--- config.mk ---
export PLATFORM = ihp-sg13g2
export DESIGN_NAME = mem_arbiter
export DESIGN_NICKNAME = d
export VERILOG_FILES = /design/src/rtl/mem_arbiter.sv
export SDC_FILE = /design/constraint.sdc
export NUM_CORES = 1
export LEC_CHECK = 0
export BUFFER_PORTS_ARGS = -buffer_cell sg13g2_buf_4
export CELL_PAD_IN_SITES_DETAIL_PLACEMENT = 0
export CELL_PAD_IN_SITES_GLOBAL_PLACEMENT = 1
export CORE_UTILIZATION = 30
export DETAILED_ROUTE_END_ITERATION = 16
export GPL_TIMING_DRIVEN = 0
export PLACE_DENSITY = 0.75
export SLEW_MARGIN = 10
export SYNTH_ARGS = -nofsm -noshare
export SYNTH_HDL_FRONTEND = slang
export SYNTH_SLANG_ARGS = --single-unit
--- constraint.sdc ---
create_clock -name clk -period 1.25 [get_ports clk]
set_input_delay 0.375 -clock clk [delete_from_list [all_inputs] [get_ports clk]]
set_output_delay 0.375 -clock clk [all_outputs]
set_load 0.01 [all_outputs]
--- src/rtl/mem_arbiter.sv ---
// Two-port round-robin arbiter in front of a single-port memory.
// Registers the winning request onto the memory bus and returns a one-cycle response.
module mem_arbiter #(
  parameter int WIDTH      = 8,
  parameter int DEPTH      = 32,
  parameter int ADDR_WIDTH = $clog2(DEPTH),
  parameter int TIMEOUT    = 16
) (
  input  logic                  clk,
  input  logic                  res,
  input  logic                  r0_valid,
  input  logic                  r0_wr_rd,
  input  logic [ADDR_WIDTH-1:0] r0_addr,
  input  logic [WIDTH-1:0]      r0_wdata,
  output logic                  r0_ready,
  output logic [WIDTH-1:0]      r0_rdata,
  output logic                  r0_err,
  input  logic                  r1_valid,
  input  logic                  r1_wr_rd,
  input  logic [ADDR_WIDTH-1:0] r1_addr,
  input  logic [WIDTH-1:0]      r1_wdata,
  output logic                  r1_ready,
  output logic [WIDTH-1:0]      r1_rdata,
  output logic                  r1_err,
  output logic                  m_valid,
  output logic                  m_wr_rd,
  output logic [ADDR_WIDTH-1:0] m_addr,
  output logic [WIDTH-1:0]      m_wdata,
  input  logic [WIDTH-1:0]      m_rdata,
  input  logic                  m_ready
);

  localparam int WDW = $clog2(TIMEOUT + 1);

  typedef enum logic [1:0] {
    IDLE,
    BUSY,
    DONE
  } state_e;

  state_e                state_q, state_d;
  logic                  ptr_q, ptr_d;
  logic                  gnt_q, gnt_d;
  logic [WDW-1:0]        wd_q, wd_d;
  logic                  mv_q, mv_d;
  logic                  mwr_q, mwr_d;
  logic [ADDR_WIDTH-1:0] maddr_q, maddr_d;
  logic [WIDTH-1:0]      mwdata_q, mwdata_d;
  logic [1:0]            rdy_q, rdy_d;
  logic [1:0]            err_q, err_d;
  logic [WIDTH-1:0]      rd0_q, rd0_d;
  logic [WIDTH-1:0]      rd1_q, rd1_d;
  logic                  win;
  logic                  timeout;

  // The pointer only decides when both ports contend.
  assign win = (r0_valid && r1_valid) ? ptr_q : r1_valid;

  // The wait counter holds the cycles already spent in BUSY.
  assign timeout = (wd_q == WDW'(TIMEOUT - 1));

  always_comb begin
    state_d  = state_q;
    ptr_d    = ptr_q;
    gnt_d    = gnt_q;
    wd_d     = wd_q;
    mv_d     = mv_q;
    mwr_d    = mwr_q;
    maddr_d  = maddr_q;
    mwdata_d = mwdata_q;
    rdy_d    = '0;
    err_d    = '0;
    rd0_d    = rd0_q;
    rd1_d    = rd1_q;
    unique case (state_q)
      IDLE: begin
        if (r0_valid || r1_valid) begin
          gnt_d    = win;
          mv_d     = 1'b1;
          mwr_d    = win ? r1_wr_rd : r0_wr_rd;
          maddr_d  = win ? r1_addr : r0_addr;
          mwdata_d = win ? r1_wdata : r0_wdata;
          wd_d     = '0;
          state_d  = BUSY;
        end
      end
      BUSY: begin
        if (m_ready) begin
          mv_d         = 1'b0;
          rdy_d[gnt_q] = 1'b1;
          if (!mwr_q) begin
            if (gnt_q) rd1_d = m_rdata;
            else       rd0_d = m_rdata;
          end
          ptr_d   = ~gnt_q;
          state_d = DONE;
        end else if (timeout) begin
          mv_d         = 1'b0;
          rdy_d[gnt_q] = 1'b1;
          err_d[gnt_q] = 1'b1;
          ptr_d        = ~gnt_q;
          state_d      = DONE;
        end else begin
          wd_d = wd_q + WDW'(1);
        end
      end
      DONE: begin
        state_d = IDLE;
      end
      default: begin
        state_d = IDLE;
      end
    endcase
  end

  always_ff @(posedge clk) begin
    if (res) begin
      state_q  <= IDLE;
      ptr_q    <= 1'b0;
      gnt_q    <= 1'b0;
      wd_q     <= '0;
      mv_q     <= 1'b0;
      mwr_q    <= 1'b0;
      maddr_q  <= '0;
      mwdata_q <= '0;
      rdy_q    <= '0;
      err_q    <= '0;
      rd0_q    <= '0;
      rd1_q    <= '0;
    end else begin
      state_q  <= state_d;
      ptr_q    <= ptr_d;
      gnt_q    <= gnt_d;
      wd_q     <= wd_d;
      mv_q     <= mv_d;
      mwr_q    <= mwr_d;
      maddr_q  <= maddr_d;
      mwdata_q <= mwdata_d;
      rdy_q    <= rdy_d;
      err_q    <= err_d;
      rd0_q    <= rd0_d;
      rd1_q    <= rd1_d;
    end
  end

  assign m_valid  = mv_q;
  assign m_wr_rd  = mwr_q;
  assign m_addr   = maddr_q;
  assign m_wdata  = mwdata_q;
  assign r0_ready = rdy_q[0];
  assign r1_ready = rdy_q[1];
  assign r0_err   = err_q[0];
  assign r1_err   = err_q[1];
  assign r0_rdata = rd0_q;
  assign r1_rdata = rd1_q;

endmodule

--- ihp-sg13g2_excerpts/config.mk ---
# Some lines of ihp-sg13g2/config.mk
# The design's config.mk overrides what is set with ?=.
export DONT_USE_CELLS += \
sg13g2_lgcp_1 \
sg13g2_sighold \
sg13g2_slgcp_1 \
sg13g2_dfrbp_2
export IO_PLACER_V ?= Metal2
export IO_PLACER_H ?= Metal3
export MIN_ROUTING_LAYER    ?= Metal2
export MAX_ROUTING_LAYER    ?= Metal5
--- ihp-sg13g2_excerpts/tech.lef ---
# Some lines of ihp-sg13g2/lef/sg13g2_tech.lef
LAYER Metal2
  TYPE ROUTING ;
  DIRECTION VERTICAL ;
  PITCH 0.48 ;
  WIDTH 0.20 ;
END Metal2
LAYER Metal3
  TYPE ROUTING ;
  DIRECTION HORIZONTAL ;
  PITCH 0.42 ;
  WIDTH 0.20 ;
END Metal3
LAYER Metal4
  TYPE ROUTING ;
  DIRECTION VERTICAL ;
  PITCH 0.48 ;
  WIDTH 0.20 ;
END Metal4
LAYER Metal5
  TYPE ROUTING ;
  DIRECTION HORIZONTAL ;
  PITCH 0.42 ;
  WIDTH 0.20 ;
END Metal5
# Some lines of ihp-sg13g2/lef/sg13g2_stdcell.lef
SITE CoreSite
  CLASS CORE ;
  SIZE 0.48 BY 3.78 ;
END CoreSite
--- ihp-sg13g2_excerpts/setRC.tcl ---
# Some lines of ihp-sg13g2/setRC.tcl
# Resistance in kohm and capacitance in pF, per um of wire. Final timing uses extracted values instead.
set_layer_rc -layer Metal2 -resistance 2.53519E-03 -capacitance 1.69121E-04
set_layer_rc -layer Metal3 -resistance 1.54329E-03 -capacitance 1.82832E-04
set_layer_rc -layer Metal4 -resistance 6.31424E-04 -capacitance 1.66454E-04
set_layer_rc -layer Metal5 -resistance 6.84051E-04 -capacitance 8.57431E-05
set_wire_rc -signal -resistance 2.07259E-03 -capacitance 1.73072E-04
set_wire_rc -clock -resistance 2.48603E-03 -capacitance 1.44812E-04
--- ihp-sg13g2_excerpts/cells.lib ---
/* Parts of the Liberty data used for synthesis and timing (excerpt, values as in the source). It
   holds, for a selection of cell families, the type with the most instances after synthesis of run
   1. It also covers part of the worst setup path after synthesis of run 1. Delay tables are given
   for some arcs of that path, cut to the rows and columns near its slews and loads. Of an arc's
   conditions, only those that set its delay on the path are kept. The other tables are samples, cut
   to their first index points. Everything else is left out. */
/* ihp-sg13g2/lib/sg13g2_stdcell_typ_1p20V_25C.lib */
library (sg13g2_stdcell_typ_1p20V_25C) {
  delay_model : table_lookup;
  capacitive_load_unit (1,pf);
  leakage_power_unit : "1pW";
  time_unit : "1ns";
  voltage_unit : "1V";
  input_threshold_pct_fall : 50;
  input_threshold_pct_rise : 50;
  nom_temperature : 25;
  nom_voltage : 1.2;
  output_threshold_pct_fall : 50;
  output_threshold_pct_rise : 50;
  slew_lower_threshold_pct_fall : 20;
  slew_lower_threshold_pct_rise : 20;
  slew_upper_threshold_pct_fall : 80;
  slew_upper_threshold_pct_rise : 80;
  operating_conditions (sg13g2_stdcell_typ_1p20V_25C) {
    process : 1;
    temperature : 25;
    voltage : 1.2;
  }
  power_lut_template (POWER_7x7ds1) {
    variable_1 : input_transition_time;
    variable_2 : total_output_net_capacitance;
  }
  lu_table_template (TIMING_DELAY_7x7ds1) {
    variable_1 : input_net_transition;
    variable_2 : total_output_net_capacitance;
  }
  power_lut_template (passive_POWER_7x1ds1) {
    variable_1 : input_transition_time;
  }
  cell (sg13g2_a21oi_1) {
    area : 9.072;
    cell_leakage_power : 114.477;
    pin (Y) {
      direction : "output";
      function : "!((A1*A2)+B1)";
      internal_power () {
        related_pin : "B1";
        rise_power (POWER_7x7ds1) {
          index_1 ("0.0186, 0.0966");
          index_2 ("0.001, 0.0234, 0.039");
          values ( \
            "0.00220478, 0.00264468, 0.0026041", \
            "0.00214634, 0.00240001, 0.00244723" \
          );
        }
      }
    }
    pin (A1) {
      direction : "input";
      capacitance : 0.00301392;
    }
    pin (A2) {
      direction : "input";
      capacitance : 0.00304949;
    }
    pin (B1) {
      direction : "input";
      capacitance : 0.00287829;
    }
  }
  cell (sg13g2_buf_2) {
    area : 9.072;
    pin (X) {
      direction : "output";
      function : "A";
      timing () {
        related_pin : "A";
        timing_sense : positive_unate;
        timing_type : combinational;
        cell_rise (TIMING_DELAY_7x7ds1) {
          index_1 ("0.0186, 0.0966, 0.174");
          index_2 ("0.001, 0.0468");
          values ( \
            "0.0560683, 0.126202", \
            "0.0935084, 0.164723", \
            "0.117733, 0.190429" \
          );
        }
      }
    }
    pin (A) {
      direction : "input";
      capacitance : 0.00261926;
    }
  }
  cell (sg13g2_dfrbpq_1) {
    area : 48.9888;
    cell_leakage_power : 510.516;
    pin (Q) {
      direction : "output";
      function : "IQ";
    }
    pin (CLK) {
      direction : "input";
      capacitance : 0.00276968;
      internal_power () {
        rise_power (passive_POWER_7x1ds1) {
          index_1 ("0.0186, 0.0966, 0.174");
          values ( \
            "0.0110468, 0.0106605, 0.0106869" \
          );
        }
      }
    }
    pin (D) {
      direction : "input";
      capacitance : 0.00141962;
    }
    pin (RESET_B) {
      direction : "input";
      capacitance : 0.00508666;
    }
    ff (IQ,IQN) {
      clear : "RESET_B'";
      clocked_on : "CLK";
      next_state : "D";
    }
  }
  cell (sg13g2_mux2_1) {
    area : 18.144;
    pin (X) {
      direction : "output";
      function : "(!S*A0)+(S*A1)";
      timing () {
        related_pin : "S";
        timing_sense : negative_unate;
        timing_type : combinational;
        when : "(A0 * !A1)";
        cell_fall (TIMING_DELAY_7x7ds1) {
          index_1 ("0.0186, 0.0966");
          index_2 ("0.001, 0.0234");
          values ( \
            "0.138607, 0.204684", \
            "0.171992, 0.237997" \
          );
        }
      }
    }
    pin (A0) {
      direction : "input";
      capacitance : 0.00278055;
    }
    pin (A1) {
      direction : "input";
      capacitance : 0.00288461;
    }
    pin (S) {
      direction : "input";
      capacitance : 0.00505031;
    }
  }
  cell (sg13g2_nor2_1) {
    area : 7.2576;
    pin (Y) {
      direction : "output";
      function : "!(A+B)";
      timing () {
        related_pin : "A";
        timing_sense : negative_unate;
        timing_type : combinational;
        cell_fall (TIMING_DELAY_7x7ds1) {
          index_1 ("0.0186, 0.0966, 0.174");
          index_2 ("0.001, 0.0234");
          values ( \
            "0.025147, 0.0766595", \
            "0.0514367, 0.123247", \
            "0.0665129, 0.158645" \
          );
        }
      }
      timing () {
        related_pin : "B";
        timing_sense : negative_unate;
        timing_type : combinational;
        cell_rise (TIMING_DELAY_7x7ds1) {
          index_1 ("0.0186, 0.0966, 0.174");
          index_2 ("0.001, 0.0234");
          values ( \
            "0.0354437, 0.167884", \
            "0.0583183, 0.203188", \
            "0.0706742, 0.236449" \
          );
        }
      }
    }
    pin (A) {
      direction : "input";
      capacitance : 0.00304068;
    }
    pin (B) {
      direction : "input";
      capacitance : 0.00291906;
    }
  }
  cell (sg13g2_nor3_1) {
    area : 9.072;
    pin (Y) {
      direction : "output";
      function : "!(A+B+C)";
      timing () {
        related_pin : "C";
        timing_sense : negative_unate;
        timing_type : combinational;
        cell_rise (TIMING_DELAY_7x7ds1) {
          index_1 ("0.0186, 0.0966");
          index_2 ("0.001, 0.0234");
          values ( \
            "0.05497, 0.255903", \
            "0.079928, 0.28532" \
          );
        }
      }
    }
    pin (A) {
      direction : "input";
      capacitance : 0.00301098;
    }
    pin (B) {
      direction : "input";
      capacitance : 0.00302226;
    }
    pin (C) {
      direction : "input";
      capacitance : 0.00289876;
    }
  }
  cell (sg13g2_o21ai_1) {
    area : 9.072;
    cell_leakage_power : 126.64;
    pin (Y) {
      direction : "output";
      function : "!((A1+A2)*B1)";
    }
    pin (A1) {
      direction : "input";
      capacitance : 0.00337155;
    }
    pin (A2) {
      direction : "input";
      capacitance : 0.0033406;
    }
    pin (B1) {
      direction : "input";
      capacitance : 0.00320963;
    }
  }
}
== After elaboration in Yosys (flattened, before gate mapping) ==
Index checks and enable logic that the tools add are counted.

* Input port bits: 41
* Output and inout bits: 35
* Flip-flop bits (word level): 44
* Word-level logic and storage cells: 61

* $lt $le $gt $ge: 2
* Muxes and demuxes: 22
* Add/subtract/negate cells: 1
* Eq/ne operators: 6
* Reductions and logical operators: 15
* Bitwise logic cells: 3

{| class="wikitable"
|+ Operator list
! operator !! number
|-
| 2-to-1 mux 5 bit || 4
|-
| AND reduction 4 bit || 3
|-
| 2-to-1 mux 2 bit || 5
|-
| case mux 5 bit (2 select lines) || 1
|-
| 2-to-1 mux 1 bit || 8
|-
| 2-to-1 mux 8 bit || 1
|-
| != test 2 bit (second input constant) || 3
|-
| AND reduction 2 bit || 3
|-
| adder 5 x 1 -> 5 bit (second input constant) || 1
|-
| equality test 5 x 4 -> 1 bit (second input constant) || 1
|-
| case mux 2 bit (2 select lines) || 1
|-
| nonzero test 2 bit || 2
|-
| != test 3 bit (second input constant) || 1
|-
| inverter 1 bit || 3
|-
| AND reduction 3 bit || 1
|-
| OR reduction 3 bit || 1
|-
| equality test 2 x 1 -> 1 bit (second input constant) || 1
|-
| logical AND 1 bit || 2
|-
| zero test 2 bit || 1
|-
| less-than comparator 1 x 2 -> 1 bit (second input constant) || 1
|-
| case mux 1 bit (2 select lines) || 1
|-
| OR reduction 2 bit || 1
|-
| demux 1 bit (select 1 bit) || 1
|-
| >= comparator 1 bit (second input constant) || 1
|-
| logical OR 1 bit || 1
|}

== Logic depth before layout (Yosys ltp) ==
Gate-level depths: netlist of run 1.

* Word-level depth: 6
* Mapped depth: 6
* Gate-level depth less buffers: 4

== Worst setup path before layout of run 1 ==
OpenSTA, ideal clock, no wires.

* Path kind: input -> register
* Start: input port r1_valid
* End: register gnt_q
* Setup slack: 0.165 ns
* Stages: 6
* Path buffers: 2
* Arrival time: 0.963 ns
* Required time: 1.128 ns
* Setup time: 0.122 ns
* Cells stage by stage: buf_2 nor2_1 nor3_1 buf_2 mux2_1 nor2_1

* Word-level cells in the longest chain between the ends: 2
* Elaborated cells between the ends (all ways): 4
* Those cells by class: 1 x mux; 3 x reduce/logical

{| class="wikitable"
|+ RTL lines
! element !! RTL line !! text
|-
| from (decl) || 18 || <nowiki>input logic r1_valid,</nowiki>
|-
| logical AND 1 bit / logical OR 1 bit (equally long branches) || 57, 77 ||
|-
| 2-to-1 mux 1 bit / AND reduction 2 bit (equally long branches) || -- ||
|-
| to (signal assigned) || 133 || <nowiki>gnt_q <= gnt_d;</nowiki>
|-
| to (decl) || 43 || <nowiki>logic gnt_q, gnt_d;</nowiki>
|}

Parallel ways exist; a longest one is shown, timed or not.
A chain may end at the register's enable or synchronous reset.

== Worst setup path after layout of run 1 ==
* Start: register state_q[1]
* End: register rd1_q[6], in the netlist r1_rdata[6]

* Word-level cells in the longest chain between the ends: 2

{| class="wikitable"
|+ RTL lines
! element !! RTL line !! text
|-
| from (decl) || 41 || <nowiki>state_e state_q, state_d;</nowiki>
|-
| from (signal assigned) || 131 || <nowiki>state_q <= state_d;</nowiki>
|-
| equality test 2 x 1 -> 1 bit || 75 || <nowiki>unique case (state_q)</nowiki>
|-
| AND reduction 4 bit (no source line) || -- ||
|-
| to (signal assigned) || 142 || <nowiki>rd1_q <= rd1_d;</nowiki>
|-
| to (decl) || 52 || <nowiki>logic [WIDTH-1:0] rd1_q, rd1_d;</nowiki>
|}

No other way between the ends.

== The excerpt's cells in the synthesized netlist of run 1 ==
{| class="wikitable"
|+ Cells by type
! library cell !! number !! total area (um^2)
|-
| dfrbpq_1 || 44 || 2,155.5
|-
| a21oi_1 || 41 || 372.0
|-
| o21ai_1 || 23 || 208.7
|-
| mux2_1 || 9 || 163.3
|-
| nor3_1 || 5 || 45.4
|-
| buf_2 || 4 || 36.3
|-
| nor2_1 || 4 || 29.0
|-
| other types (20) || 82 || 834.6
|-
| all cells || 212 || 3,844.7
|}

== Cell delays on the worst setup path before layout of run 1 ==
OpenSTA, ideal clock, no wires.

* Path kind: input -> register
* Input arrival: 0.3750 ns

{| class="wikitable"
|+ Arcs
! library cell !! pins !! edges !! slew at the input (ns) !! output load (pF) !! cell delay (ns)
|-
| buf_2 || A to X || rise to rise || 0.0000 || 0.0214 || 0.0782
|-
| nor2_1 || A to Y || rise to fall || 0.0540 || 0.0051 || 0.0482
|-
| nor3_1 || C to Y || fall to rise || 0.0334 || 0.0050 || 0.0954
|-
| buf_2 || A to X || rise to rise || 0.1049 || 0.0360 || 0.1506
|-
| mux2_1 || S to X || rise to fall || 0.0844 || 0.0028 || 0.1722
|-
| nor2_1 || B to Y || fall to rise || 0.0372 || 0.0014 || 0.0434
|}

* Arrival time: 0.9630 ns
* Required time: 1.1280 ns
* Setup slack: 0.1650 ns

==> results of run 1 <==
## cells in the mapped netlist, drive strengths merged
library cell	number	area, um2
a22oi	1	10.85
nand2b	12	114.3
nor2	4	29.03
and2	10	90.72
nor4	3	43.55
nand2	11	83.46
tiehi	1	7.258
or3	1	14.52
nor3	5	45.36
a221oi	1	14.52
mux2	9	163.3
inv	7	38.10
and3	17	215.9
a21oi	41	372.0
nand4	3	32.66
buf	14	148.8
and4	1	14.52
or4	1	14.52
dfrbpq	44	2156
o21ai	23	208.7
nor2b	3	27.22
## power groups by stage
stage | clock, uW | sequential, uW | combinational (uW)
2_1_floorplan | 0 | 2060 | 168
3_3_place_gp | 0 | 2050 | 377
3_5_place_dp | 0 | 2060 | 395
4_1_cts | 615 | 2030 | 404
5_1_grt | 659 | 2040 | 449
6_report | 587 | 2030 | 409
## worst max-delay path by stage
stage,start,endpoint,cells after the start
floorplan,r1_valid,gnt_q,6
global route,state_q[1],r0_rdata[7],8
detailed placement,r1_valid,m_addr[3],8
finish,state_q[1],r1_rdata[6],7
CTS,r1_valid,m_addr[3],8
global placement,m_ready,r0_rdata[7],6
## cell usage in the layout (no fill, tap or decap)
cell,instances
sg13g2_buf_2,8
sg13g2_inv_1,11
sg13g2_nand4_1,3
sg13g2_nor2_1,4
sg13g2_buf_1,16
sg13g2_o21ai_1,23
sg13g2_a21oi_2,1
sg13g2_or3_2,1
sg13g2_and2_1,10
sg13g2_buf_4,84
sg13g2_and4_1,1
sg13g2_buf_8,3
sg13g2_a221oi_1,1
sg13g2_nor4_2,1
sg13g2_nand2_1,8
sg13g2_dfrbpq_1,43
sg13g2_nor3_1,4
sg13g2_nand2b_1,10
sg13g2_nand2b_2,2
sg13g2_nor4_1,2
sg13g2_dfrbpq_2,1
sg13g2_mux2_1,9
sg13g2_nor2b_1,3
sg13g2_or4_1,1
sg13g2_tiehi,44
sg13g2_nor3_2,1
sg13g2_a21oi_1,40
sg13g2_a22oi_1,1
sg13g2_and3_1,17
sg13g2_nand2_2,3
## per-layer routing
metal	vias up	global-route usage	share of wire
Metal2	794	0.1450	0.56
Metal1	1025	-	-
Metal5	-	0	0
Metal3	21	0.09147	0.44
Metal4	0	0	0.0058
## flip-flops by register name, indices dropped and copies added, names as in the netlist
register and flops:
err_q 2, m_valid 1, m_wdata 8, rdy_q 2, r1_rdata 8, m_addr 5, gnt_q 1, ptr_q 1
m_wr_rd 1, wd_q 5, state_q 2, r0_rdata 8
## worst max-delay path, stage by stage (launching register included)
cell             delay, ns
sg13g2_dfrbpq_2       0.21
sg13g2_nand2b_2       0.12
sg13g2_buf_8          0.09
sg13g2_buf_4          0.09
sg13g2_or4_1          0.17
sg13g2_buf_4          0.12
sg13g2_mux2_1         0.14
sg13g2_and2_1         0.09
## metrics by stage
step | utilization | hold WS, ns | worst slack (ns)
after floorplan | - | 0.2703 | 0.1650
after global placement | 0.4219 | 0.2846 | -0.07406
after detailed placement | 0.4289 | 0.2942 | -0.2999
after CTS | 0.4442 | 0.3002 | 0.01501
after global routing | 0.4477 | 0.2956 | 0.01884
final | 0.4477 | 0.3035 | 0.1150
## area by class of cell
type	count	area, um2
Buffer	14	148.8
Clock buffer	9	130.6
Clock inverter	4	21.77
Fill cell	757	6829
Inverter	7	38.10
Multi-Input combinational cell	146	1520
Sequential cell	44	2157
Tie cell	44	319.3
Timing Repair Buffer	88	1199
## timing repair
action	in CTS	in global routing
setup endpoints to repair	24	22
hold endpoints to repair	0	0
pin swaps	1	1
resized for setup	7	8
setup buffers	4	1
## logic make-up after synthesis
logic type / after synthesis / share of synthesized area
buffers and inverters: 21 / 0.04861
other: 1 / 0.001888
muxes: 9 / 0.04247
AOI/OAI and AO/OA: 66 / 0.1576
and+or+nand+nor: 71 / 0.1888
DFF: 44 / 0.5606
==> impl_table.tex, run 1 <==
\begin{tabular}{lr}
\hline
Metric & Value \\
\hline
\multicolumn{2}{l}{\textbf{Setup path}} \\
\quad Reg2Reg Depth & 7 \\
\quad Kind of launch point of the worst setup path & flip-flop \\
\quad FF-to-FF End & r1\_rdata[6] \\
\quad Worst-path fanout max & 8 \\
\quad Worst Setup Path Type & reg2reg \\
\quad Type of element capturing the critical path & flip-flop \\
\quad CP Data Arrival Time & 1.25 ns \\
\quad Worst R2R Setup Slack & between 0.1 and 0.15 ns \\
\quad Startpoint of the most critical register-to-register path & state\_q[1] \\
\quad Required time of the critical path & approximately 1.4 ns \\
\multicolumn{2}{l}{\textbf{Timing}} \\
\quad Top achievable clock speed & between 800 and 900 MHz \\
\quad Minimum clock period after layout & 1.135 ns \\
\quad Max-fanout violation count & 0 \\
\quad Final hold violation count & 0 \\
\quad Transition time of the tightest slew-check pin & roughly 0.21 ns \\
\quad Setup violations, final & 0 \\
\quad RSZ-0062 raised after global routing & no \\
\quad Number of max-slew violations in the final report & 0 \\
\quad Final setup skew & about 0.0049 ns \\
\quad Relative slew slack & 0.9143 \\
\quad Final clock period utilization by the worst path & 0.9080 \\
\quad Accumulated negative setup slack & 0 ns \\
\multicolumn{2}{l}{\textbf{Placed design}} \\
\quad Final Wtd Congestion & approximately 0.54 \\
\quad Sum of net half-perimeters after detailed placement & between 7000 and 8000 um \\
\quad PortBufs & between 70 and 80 \\
\quad Number of instances in the placed design & 340 \\
\quad Placed standard-cell area & roughly 5300 um2 \\
\multicolumn{2}{l}{\textbf{Power}} \\
\quad Total Power & around 3000 uW \\
\quad Pwr/cell area & roughly 550 nW/um2 \\
\quad Sequential share of power & 0.671 \\
\quad Worst VDD drop & 3682 uV \\
\quad Reported net switching power & roughly 540 uW \\
\quad Clock power share & 0.194 \\
\quad Relative contribution of combinational cells to total power & 0.135 \\
\quad Internal cell power & 2486 uW \\
\quad Switching power share of the total & 0.1784 \\
\quad Leakage power & about 0.46 uW \\
\multicolumn{2}{l}{\textbf{CTS}} \\
\quad Clock latency on the worst-skew pair & between 0.2 and 0.25 ns \\
\quad Buffer type at the clock tree root & sg13g2\_buf\_4 \\
\quad CTS Hold Buffers Added & 0 \\
\quad Number of buffers created by CTS & 9 \\
\quad Maximum root-to-sink buffer count & 2 \\
\quad CTS clock-pin slew for the worst setup and hold paths & approximately 0.040 ns \\
\quad Total number of clock tree sinks & 44 \\
\quad Level count of the clock H-tree & 3 \\
\quad Clock tree from TritonCTS & built \\
\multicolumn{2}{l}{\textbf{Global route}} \\
\quad Total global-route track usage & 0.05762 \\
\quad Largest net degree at the start of global routing & 9 \\
\quad Grt total ovfl & 0 \\
\quad Number of global-route vias before repair & roughly 2000 \\
\quad Initial antenna violation count & 0 \\
\quad First-pass GRT wire length & approximately 14000 um \\
\multicolumn{2}{l}{\textbf{Layout}} \\
\quad Fraction of final layout cells sized beyond drive strength 1 & 0.2949 \\
\quad Number of non-filler instances in the completed layout & between 300 and 400 \\
\quad Non-Filler Cell Area, Final & 5536 um2 \\
\quad Post-layout net count & around 400 \\
\quad \# diodes & 0 \\
\quad Signed area change from the synthesized netlist to the final layout & 43.98\% \\
\multicolumn{2}{l}{\textbf{Floorplanning}} \\
\quad Initial cell density of the core & 0.3109 \\
\quad Floorplan die width & 148.2 um \\
\quad Placement row count & 29 \\
\quad Floorplan die height & $\sim$150 um \\
\quad I/O Pins & 76 \\
\quad Die area & 21960 um2 \\
\quad Floorplan Core Area & about 12000 um2 \\
\quad \# Taps & 0 \\
\multicolumn{2}{l}{\textbf{Logic synthesis}} \\
\quad Synthesized instance count & 212 \\
\quad Number of library cell types mapped by synthesis & 27 \\
\quad Post-synthesis sequential area ratio & 0.5606 \\
\quad Synthesized flop and latch total & 44 \\
\quad Number of warnings reported in the yosys synthesis log & 1 \\
\quad Synthesized area per cell & $\sim$18 um2 \\
\quad Post-synthesis cell area & 3845 um2 \\
\multicolumn{2}{l}{\textbf{Min path}} \\
\quad Worst hold path stage count & 1 \\
\quad Hold endpoint & wd\_q[4] \\
\quad Hold crit path type & reg2reg \\
\quad Hold\_sp & wd\_q[4] \\
\multicolumn{2}{l}{\textbf{Routing}} \\
\quad Detailed Routing Iterations Pass 1 & 4 \\
\quad First DRT Iteration DRCs & 87 \\
\quad Vias & 1840 \\
\quad Post-route antenna net violation count & 0 \\
\quad Length of routed Metal4 wiring & 53 um \\
\quad Total Metal3 wirelength after detailed routing & $\sim$4000 um \\
\quad Aggregate routed wire length & 9119 um \\
\quad Routed length on Metal2 & between 5000 and 6000 um \\
\quad Routed length per instance & between 20 and 30 um \\
\quad Average via count per standard cell & just over 5 \\
\quad DRC errors left & 0 \\
\multicolumn{2}{l}{\textbf{Run status}} \\
\quad Run status & complete, no violations \\
\multicolumn{2}{l}{\textbf{Flow run}} \\
\quad Max capacitance violation total & 0 \\
\hline
\end{tabular}
Power figures use the tool's default switching activity.
==> run 2: changes to the inputs <==
--- a/config.mk
+++ b/config.mk
@@ -8,6 +8,7 @@
 export BUFFER_PORTS_ARGS = -buffer_cell sg13g2_buf_4
 export CELL_PAD_IN_SITES_DETAIL_PLACEMENT = 0
 export CELL_PAD_IN_SITES_GLOBAL_PLACEMENT = 1
+export CORE_ASPECT_RATIO = 1.4
 export CORE_UTILIZATION = 30
 export DETAILED_ROUTE_END_ITERATION = 16
 export GPL_TIMING_DRIVEN = 0
==> impl_table.tex, run 2 (synthesis gave the netlist of run 1 again) <==
\begin{tabular}{lr}
\hline
Metric & Value \\
\hline
\multicolumn{2}{l}{\textbf{Floorplanning}} \\
\quad Floorplan die width & 130.7 um (-12\%) \\
\quad I/O Pins & 76 (unchanged) \\
\quad Floorplan Core Area & 12570 um2 (+1.7\%) \\
\quad Die area & 22080 um2 (+0.51\%) \\
\quad \# Taps & 0 (unchanged) \\
\quad Floorplan die height & 168.9 um (+14\%) \\
\quad Placement row count & 35 (+21\%) \\
\quad Initial cell density of the core & 0.3058 (-0.005160) \\
\multicolumn{2}{l}{\textbf{Timing}} \\
\quad Final setup skew & 0.004734 ns (-0.0001228 ns) \\
\quad Accumulated negative setup slack & 0 ns (unchanged) \\
\quad Transition time of the tightest slew-check pin & 0.2324 ns (+0.01759 ns) \\
\quad Final hold violation count & 0 (unchanged) \\
\quad Top achievable clock speed & 871.6 MHz (-1.1\%) \\
\quad RSZ-0062 raised after global routing & no \\
\quad Number of max-slew violations in the final report & 0 (unchanged) \\
\quad Max-fanout violation count & 0 (unchanged) \\
\quad Setup violations, final & 0 (unchanged) \\
\quad Final clock period utilization by the worst path & 0.9179 (+0.009856) \\
\quad Minimum clock period after layout & 1.147 ns (+0.01232 ns) \\
\quad Relative slew slack & 0.9073 (-0.007016) \\
\multicolumn{2}{l}{\textbf{Min path}} \\
\quad Hold crit path type & reg2reg \\
\multicolumn{2}{l}{\textbf{Power}} \\
\quad Pwr/cell area & 549.3 nW/um2 (+0.47\%) \\
\quad Worst VDD drop & 7948 uV (+120\%) \\
\quad Leakage power & 0.4724 uW (+3.1\%) \\
\multicolumn{2}{l}{\textbf{CTS}} \\
\quad Number of buffers created by CTS & 9 (unchanged) \\
\quad Total number of clock tree sinks & 44 (unchanged) \\
\quad Level count of the clock H-tree & 3 (unchanged) \\
\quad CTS Hold Buffers Added & 0 (unchanged) \\
\quad Maximum root-to-sink buffer count & 2 (unchanged) \\
\quad Buffer type at the clock tree root & sg13g2\_buf\_4 \\
\quad Clock latency on the worst-skew pair & 0.23 ns (about the same) \\
\quad Clock tree from TritonCTS & built \\
\quad CTS clock-pin slew for the worst setup and hold paths & 0.05 ns (about the same) \\
\multicolumn{2}{l}{\textbf{Layout}} \\
\quad Commonest cells after routing, fill and taps aside & sg13g2\_buf\_4, sg13g2\_tiehi, sg13g2\_dfrbpq\_1 \\
\quad Count of filler cells inserted in the layout & 783 (+3.4\%) \\
\quad Post-layout net count & 394 (-0.25\%) \\
\quad Fraction of final layout cells sized beyond drive strength 1 & 0.2901 (-0.004803) \\
\quad Final cell utilization of the core & 0.4378 (-0.009882) \\
\quad \# diodes & 0 (unchanged) \\
\quad Signed area change from the synthesized netlist to the final layout & 43.18\% \\
\quad Most common cell after layout, fill and taps aside & sg13g2\_buf\_4 \\
\multicolumn{2}{l}{\textbf{Setup path}} \\
\quad Required time of the critical path & 1.35 ns (about the same) \\
\quad CP Data Arrival Time & 1.25 ns (about the same) \\
\quad Cell chain of the critical path & nand2b\_2 > buf\_8 > buf\_4 > nor4\_2 > buf\_8 > buf\_4 > nand2\_1 > a21oi\_1 \\
\quad Kind of launch point of the worst setup path & flip-flop \\
\quad Type of element capturing the critical path & flip-flop \\
\quad Worst-path fanout max & 8 (unchanged) \\
\quad Largest stage delay on the critical path & 0.21 ns (about the same) \\
\quad Critical-path top delay cell & sg13g2\_dfrbpq\_2 \\
\quad Worst Setup Path Type & reg2reg \\
\quad CP top delay family & buffers and inverters \\
\quad Worst path bufs/invs & 4 (+1) \\
\multicolumn{2}{l}{\textbf{Routing}} \\
\quad Post-route antenna net violation count & 0 (unchanged) \\
\quad First DRT Iteration DRCs & 56 (-36\%) \\
\quad DRC errors left & 0 (unchanged) \\
\quad Total Metal3 wirelength after detailed routing & 4115 um (+3.7\%) \\
\quad Routed length on Metal2 & 4492 um (-12\%) \\
\quad Routed length per instance & 24.73 um (-3.4\%) \\
\quad Average via count per standard cell & 5.349 (+3.5\%) \\
\quad Length of routed Metal4 wiring & 165 um (+210\%) \\
\quad Vias & 1899 (+3.2\%) \\
\quad Detailed Routing Iterations Pass 1 & 4 (unchanged) \\
\quad Aggregate routed wire length & 8780 um (-3.7\%) \\
\multicolumn{2}{l}{\textbf{Global route}} \\
\quad First-pass GRT wire length & 13810 um (-1.1\%) \\
\quad Initial antenna violation count & 0 (unchanged) \\
\quad Largest net degree at the start of global routing & 9 (unchanged) \\
\quad Total global-route track usage & 0.05764 (about the same) \\
\quad Grt total ovfl & 0 (unchanged) \\
\quad Number of global-route vias before repair & 2116 (+3.2\%) \\
\multicolumn{2}{l}{\textbf{Placed design}} \\
\quad Sum of net half-perimeters after detailed placement & 7150 um (-2.9\%) \\
\quad Final Wtd Congestion & 0.5489 (+1.1\%) \\
\quad PortBufs & 73 (unchanged) \\
\multicolumn{2}{l}{\textbf{Flow run}} \\
\quad Max capacitance violation total & 0 (unchanged) \\
\multicolumn{2}{l}{\textbf{Run status}} \\
\quad Run status & complete, no violations \\
\hline
\end{tabular}
-- run 2: cell types whose count changed in the layout (fill, tap and decap cells not counted), sizes merged --
| cell | previous run | this run |
|---|---|---|
| buf | 111 | 110 |
-- run 2: path summary, 6_finish.rpt --
check	startpoint	endpoint	slack, ns	depth (start not counted)
worst max-delay path	state_q[1]	r0_rdata[5]	0.10	8
worst min-delay path	wd_q[4]	wd_q[4]	0.30	1
worst max register to register	state_q[1]	r0_rdata[5]	0.10	8
worst min register to register	wd_q[4]	wd_q[4]	0.30	1
-- run 2: per-layer routing --
| metal | GRT usage | vias up | share of wire |
|---|---|---|---|
| Metal1 | - | 1023 | - |
| Metal2 | 0.1406 | 839 | 0.51 |
| Metal3 | 0.09563 | 35 | 0.47 |
| Metal4 | 0 | 2 | 0.019 |
| Metal5 | 0 | - | 0.00080 |
-- run 2: stage by stage --
| step | power (uW) | worst slack, ns | cell area (um2) | instances | hold slack, ns |
|---|---|---|---|---|---|
| after CTS | 3055 | 0.003192 | 5481 | 355 | 0.3000 |
| after global routing | 3159 | 0.007574 | 5505 | 355 | 0.2944 |
| after global placement | 2427 | -0.09297 | 5216 | 328 | 0.2838 |
| final | 3024 | 0.1027 | 5505 | 355 | 0.3002 |
| after detailed placement | 2446 | -0.2999 | 5303 | 340 | 0.2889 |
| after floorplan | 2227 | 0.1650 | 4157 | 255 | 0.2703 |
-- run 2: power breakdown --
group	switching, uW	internal, uW	total [uW]
combinational	185	213	397
sequential	34.3	2000	2030
clock	321	274	596
total	540	2480	3020
-- run 2: cell type report --
class | instances | area (um2) | area share
Timing Repair Buffer | 87 | 1183 | 0.2149
Buffer | 14 | 148.8 | 0.02703
Clock inverter | 4 | 21.77 | 0.003955
Sequential cell | 44 | 2159 | 0.3922
Clock buffer | 9 | 130.6 | 0.02373
Inverter | 7 | 38.10 | 0.006922
Multi-Input combinational cell | 146 | 1504 | 0.2732
Tie cell | 44 | 319.3 | 0.05801
-- run 2: what timing repair did --
item,CTS,global route
endpoints found under the setup margin,16,17
gates resized for setup,4,8
setup buffers,2,0
pin swaps,1,1
==> run 3: changes to the inputs <==
--- a/config.mk
+++ b/config.mk
@@ -13,6 +13,7 @@
 export DETAILED_ROUTE_END_ITERATION = 16
 export GPL_TIMING_DRIVEN = 0
 export PLACE_DENSITY = 0.75
+export SETUP_SLACK_MARGIN = 0.15
 export SLEW_MARGIN = 10
 export SYNTH_ARGS = -nofsm -noshare
 export SYNTH_HDL_FRONTEND = slang
==> impl_table.tex, run 3 (synthesis gave the netlist of run 1 again) <==
\begin{tabular}{lr}
\hline
Metric & Value \\
\hline
\multicolumn{2}{l}{\textbf{Setup path}} \\
\quad Startpoint of the most critical register-to-register path & state\_q[1] \\
\quad Kind of launch point of the worst setup path & flip-flop \\
\quad Type of element capturing the critical path & flip-flop \\
\quad Required time of the critical path & 1.36 ns (about the same) \\
\quad Worst R2R Setup Slack & 0.18 ns (+0.07 ns) \\
\quad Worst-path fanout max & 5 (-3) \\
\quad Reg2Reg Depth & 7 (-1) \\
\quad Worst Setup Path Type & reg2reg \\
\quad CP Data Arrival Time & 1.18 ns (-0.07 ns) \\
\quad FF-to-FF End & wd\_q[2] \\
\quad Start point of the critical path & state\_q[1] \\
\multicolumn{2}{l}{\textbf{Placed design}} \\
\quad Placed standard-cell area & 5303 um2 (unchanged) \\
\quad PortBufs & 73 (unchanged) \\
\quad Final Wtd Congestion & 0.5489 (unchanged) \\
\quad Sum of net half-perimeters after detailed placement & 7150 um (unchanged) \\
\quad Placement Setup Slack & -0.2999 ns (unchanged) \\
\multicolumn{2}{l}{\textbf{Timing}} \\
\quad Number of max-slew violations in the final report & 0 (unchanged) \\
\quad Crit path setup slack, layout & 0.1775 ns (+0.07483 ns) \\
\quad Final clock period utilization by the worst path & 0.8580 (-0.05987) \\
\quad Transition time of the tightest slew-check pin & 0.2393 ns (+0.006892 ns) \\
\quad Top achievable clock speed & 932.4 MHz (+7.0\%) \\
\quad RSZ-0062 raised after global routing & yes \\
\quad Final hold violation count & 0 (unchanged) \\
\quad Max-fanout violation count & 0 (unchanged) \\
\quad Relative slew slack & 0.9046 (-0.002748) \\
\quad Setup violations, final & 0 (unchanged) \\
\quad Accumulated negative setup slack & 0 ns (unchanged) \\
\quad Minimum clock period after layout & 1.073 ns (-0.07483 ns) \\
\quad Final setup skew & 0.005163 ns (+0.0004294 ns) \\
\multicolumn{2}{l}{\textbf{Layout}} \\
\quad Most common cell after layout, fill and taps aside & sg13g2\_buf\_4 \\
\quad \# diodes & 0 (unchanged) \\
\quad Signed area change from the synthesized netlist to the final layout & 49.32\% \\
\quad Count of filler cells inserted in the layout & 771 (-1.5\%) \\
\quad Non-Filler Cell Area, Final & 5741 um2 (+4.3\%) \\
\quad Commonest cells after routing, fill and taps aside & sg13g2\_buf\_4, sg13g2\_tiehi, sg13g2\_dfrbpq\_1 \\
\quad Fraction of final layout cells sized beyond drive strength 1 & 0.3251 (+0.03500) \\
\quad Post-layout net count & 405 (+2.8\%) \\
\multicolumn{2}{l}{\textbf{Global route}} \\
\quad Largest net degree at the start of global routing & 9 (unchanged) \\
\quad Number of global-route vias before repair & 2127 (+0.52\%) \\
\quad Total global-route track usage & 0.05842 (+0.0007789) \\
\quad Grt total ovfl & 0 (unchanged) \\
\quad First-pass GRT wire length & 14010 um (+1.5\%) \\
\quad Initial antenna violation count & 0 (unchanged) \\
\multicolumn{2}{l}{\textbf{Floorplanning}} \\
\quad Placement row count & 35 (unchanged) \\
\quad I/O Pins & 76 (unchanged) \\
\quad Die area & 22080 um2 (unchanged) \\
\quad Floorplan die width & 130.7 um (unchanged) \\
\quad Floorplan Core Area & 12570 um2 (unchanged) \\
\quad Initial cell density of the core & 0.3058 (unchanged) \\
\quad \# Taps & 0 (unchanged) \\
\quad Floorplan die height & 168.9 um (unchanged) \\
\multicolumn{2}{l}{\textbf{Min path}} \\
\quad Hold\_sp & wd\_q[4] \\
\quad Hold crit path type & reg2reg \\
\quad Worst hold path stage count & 1 (unchanged) \\
\quad Hold endpoint & wd\_q[4] \\
\multicolumn{2}{l}{\textbf{Power}} \\
\quad Reported net switching power & 554.3 uW (+2.7\%) \\
\quad Leakage power & 0.4618 uW (-2.2\%) \\
\quad Switching power share of the total & 0.1804 (+0.001894) \\
\quad Internal cell power & 2518 uW (+1.4\%) \\
\quad Worst VDD drop & 8087 uV (+1.7\%) \\
\quad Relative contribution of combinational cells to total power & 0.145 (+0.014) \\
\quad Clock power share & 0.194 (-0.003) \\
\quad Total Power & 3073 uW (+1.6\%) \\
\quad Pwr/cell area & 535.3 nW/um2 (-2.6\%) \\
\quad Sequential share of power & 0.661 (-0.011) \\
\multicolumn{2}{l}{\textbf{Routing}} \\
\quad Aggregate routed wire length & 8951 um (+1.9\%) \\
\quad Routed length on Metal2 & 4712 um (+4.9\%) \\
\quad Post-route antenna net violation count & 0 (unchanged) \\
\quad Average via count per standard cell & 5.268 (-1.5\%) \\
\quad Total Metal3 wirelength after detailed routing & 4141 um (+0.63\%) \\
\quad Length of routed Metal4 wiring & 90 um (-45\%) \\
\quad DRC errors left & 0 (unchanged) \\
\quad Vias & 1928 (+1.5\%) \\
\quad First DRT Iteration DRCs & 66 (+18\%) \\
\quad Detailed Routing Iterations Pass 1 & 4 (unchanged) \\
\quad Routed length per instance & 24.46 um (-1.1\%) \\
\multicolumn{2}{l}{\textbf{CTS}} \\
\quad Total number of clock tree sinks & 44 (unchanged) \\
\quad CTS clock-pin slew for the worst setup and hold paths & 0.05 ns (about the same) \\
\quad Maximum root-to-sink buffer count & 2 (unchanged) \\
\quad Clock latency on the worst-skew pair & 0.23 ns (about the same) \\
\quad Buffer type at the clock tree root & sg13g2\_buf\_4 \\
\quad Number of buffers created by CTS & 9 (unchanged) \\
\quad Level count of the clock H-tree & 3 (unchanged) \\
\quad CTS Hold Buffers Added & 0 (unchanged) \\
\quad Clock tree from TritonCTS & built \\
\multicolumn{2}{l}{\textbf{Flow run}} \\
\quad Max capacitance violation total & 0 (unchanged) \\
\multicolumn{2}{l}{\textbf{Run status}} \\
\quad Run status & complete, no violations \\
\hline
\end{tabular}
[run 3: cell count changes in the layout (fill, tap and decap cells not counted), sizes merged]
cell / before / now
buf: 110 / 121
[run 3: area by class of cell]
class                           instances  area, um2  area share
Timing Repair Buffer                   98       1366      0.2380
Inverter                                7      38.10    0.006637
Multi-Input combinational cell        146       1546      0.2693
Clock buffer                            9      130.6     0.02276
Clock inverter                          4      21.77    0.003793
Tie cell                               44      319.3     0.05563
Buffer                                 14      159.7     0.02781
Sequential cell                        44       2159      0.3761
[run 3: through the flow]
stage / instances / hold slack [ns] / util
floorplan: 255 / 0.2703 / -
global placement: 328 / 0.2838 / 0.4149
detailed placement: 340 / 0.2889 / 0.4218
CTS: 359 / 0.3000 / 0.4450
global route: 366 / 0.2906 / 0.4566
finish: 366 / 0.3004 / 0.4566
[run 3: layer usage]
layer | track usage | part of all wire | vias to the layer above
Metal1 | - | - | 1044
Metal2 | 0.1442 | 0.53 | 856
Metal3 | 0.09563 | 0.46 | 26
Metal4 | 0 | 0.010 | 2
Metal5 | 0 | 0.00078 | -
[run 3: power by group through the flow]
| stage | Combinational [uW] | Sequential, uW | Clock, uW |
|---|---|---|---|
| after floorplan | 168 | 2060 | 0 |
| after global placement | 374 | 2050 | 0 |
| after detailed placement | 391 | 2060 | 0 |
| after CTS | 420 | 2030 | 628 |
| after global routing | 488 | 2030 | 684 |
| final | 446 | 2030 | 596 |
[run 3: how the worst max path moves through the flow]
stage | end | slack (ns) | cells after the start
after CTS | r0_rdata[7] | 0.15 | 8
after global routing | r0_rdata[7] | 0.11 | 8
after global placement | r0_rdata[7] | -0.09 | 6
final | wd_q[2] | 0.18 | 7
after floorplan | gnt_q | 0.17 | 6
after detailed placement | r0_rdata[5] | -0.30 | 8
[run 3: repair_timing]
| action | 4_1_cts | 5_1_grt |
|---|---|---|
| setup buffers | 6 | 7 |
| gates resized for setup | 22 | 15 |
| cloned | 0 | 0 |
| setup endpoints to repair | 27 | 24 |
| pin swaps | 3 | 9 |
[run 3: worst max-delay path, cell delays in order (launching register included)]
cell	delay, ns
sg13g2_dfrbpq_2	0.19
sg13g2_nand2b_2	0.11
sg13g2_buf_8	0.08
sg13g2_buf_16	0.07
sg13g2_buf_1	0.11
sg13g2_nor3_1	0.20
sg13g2_a22oi_1	0.14
sg13g2_o21ai_1	0.05
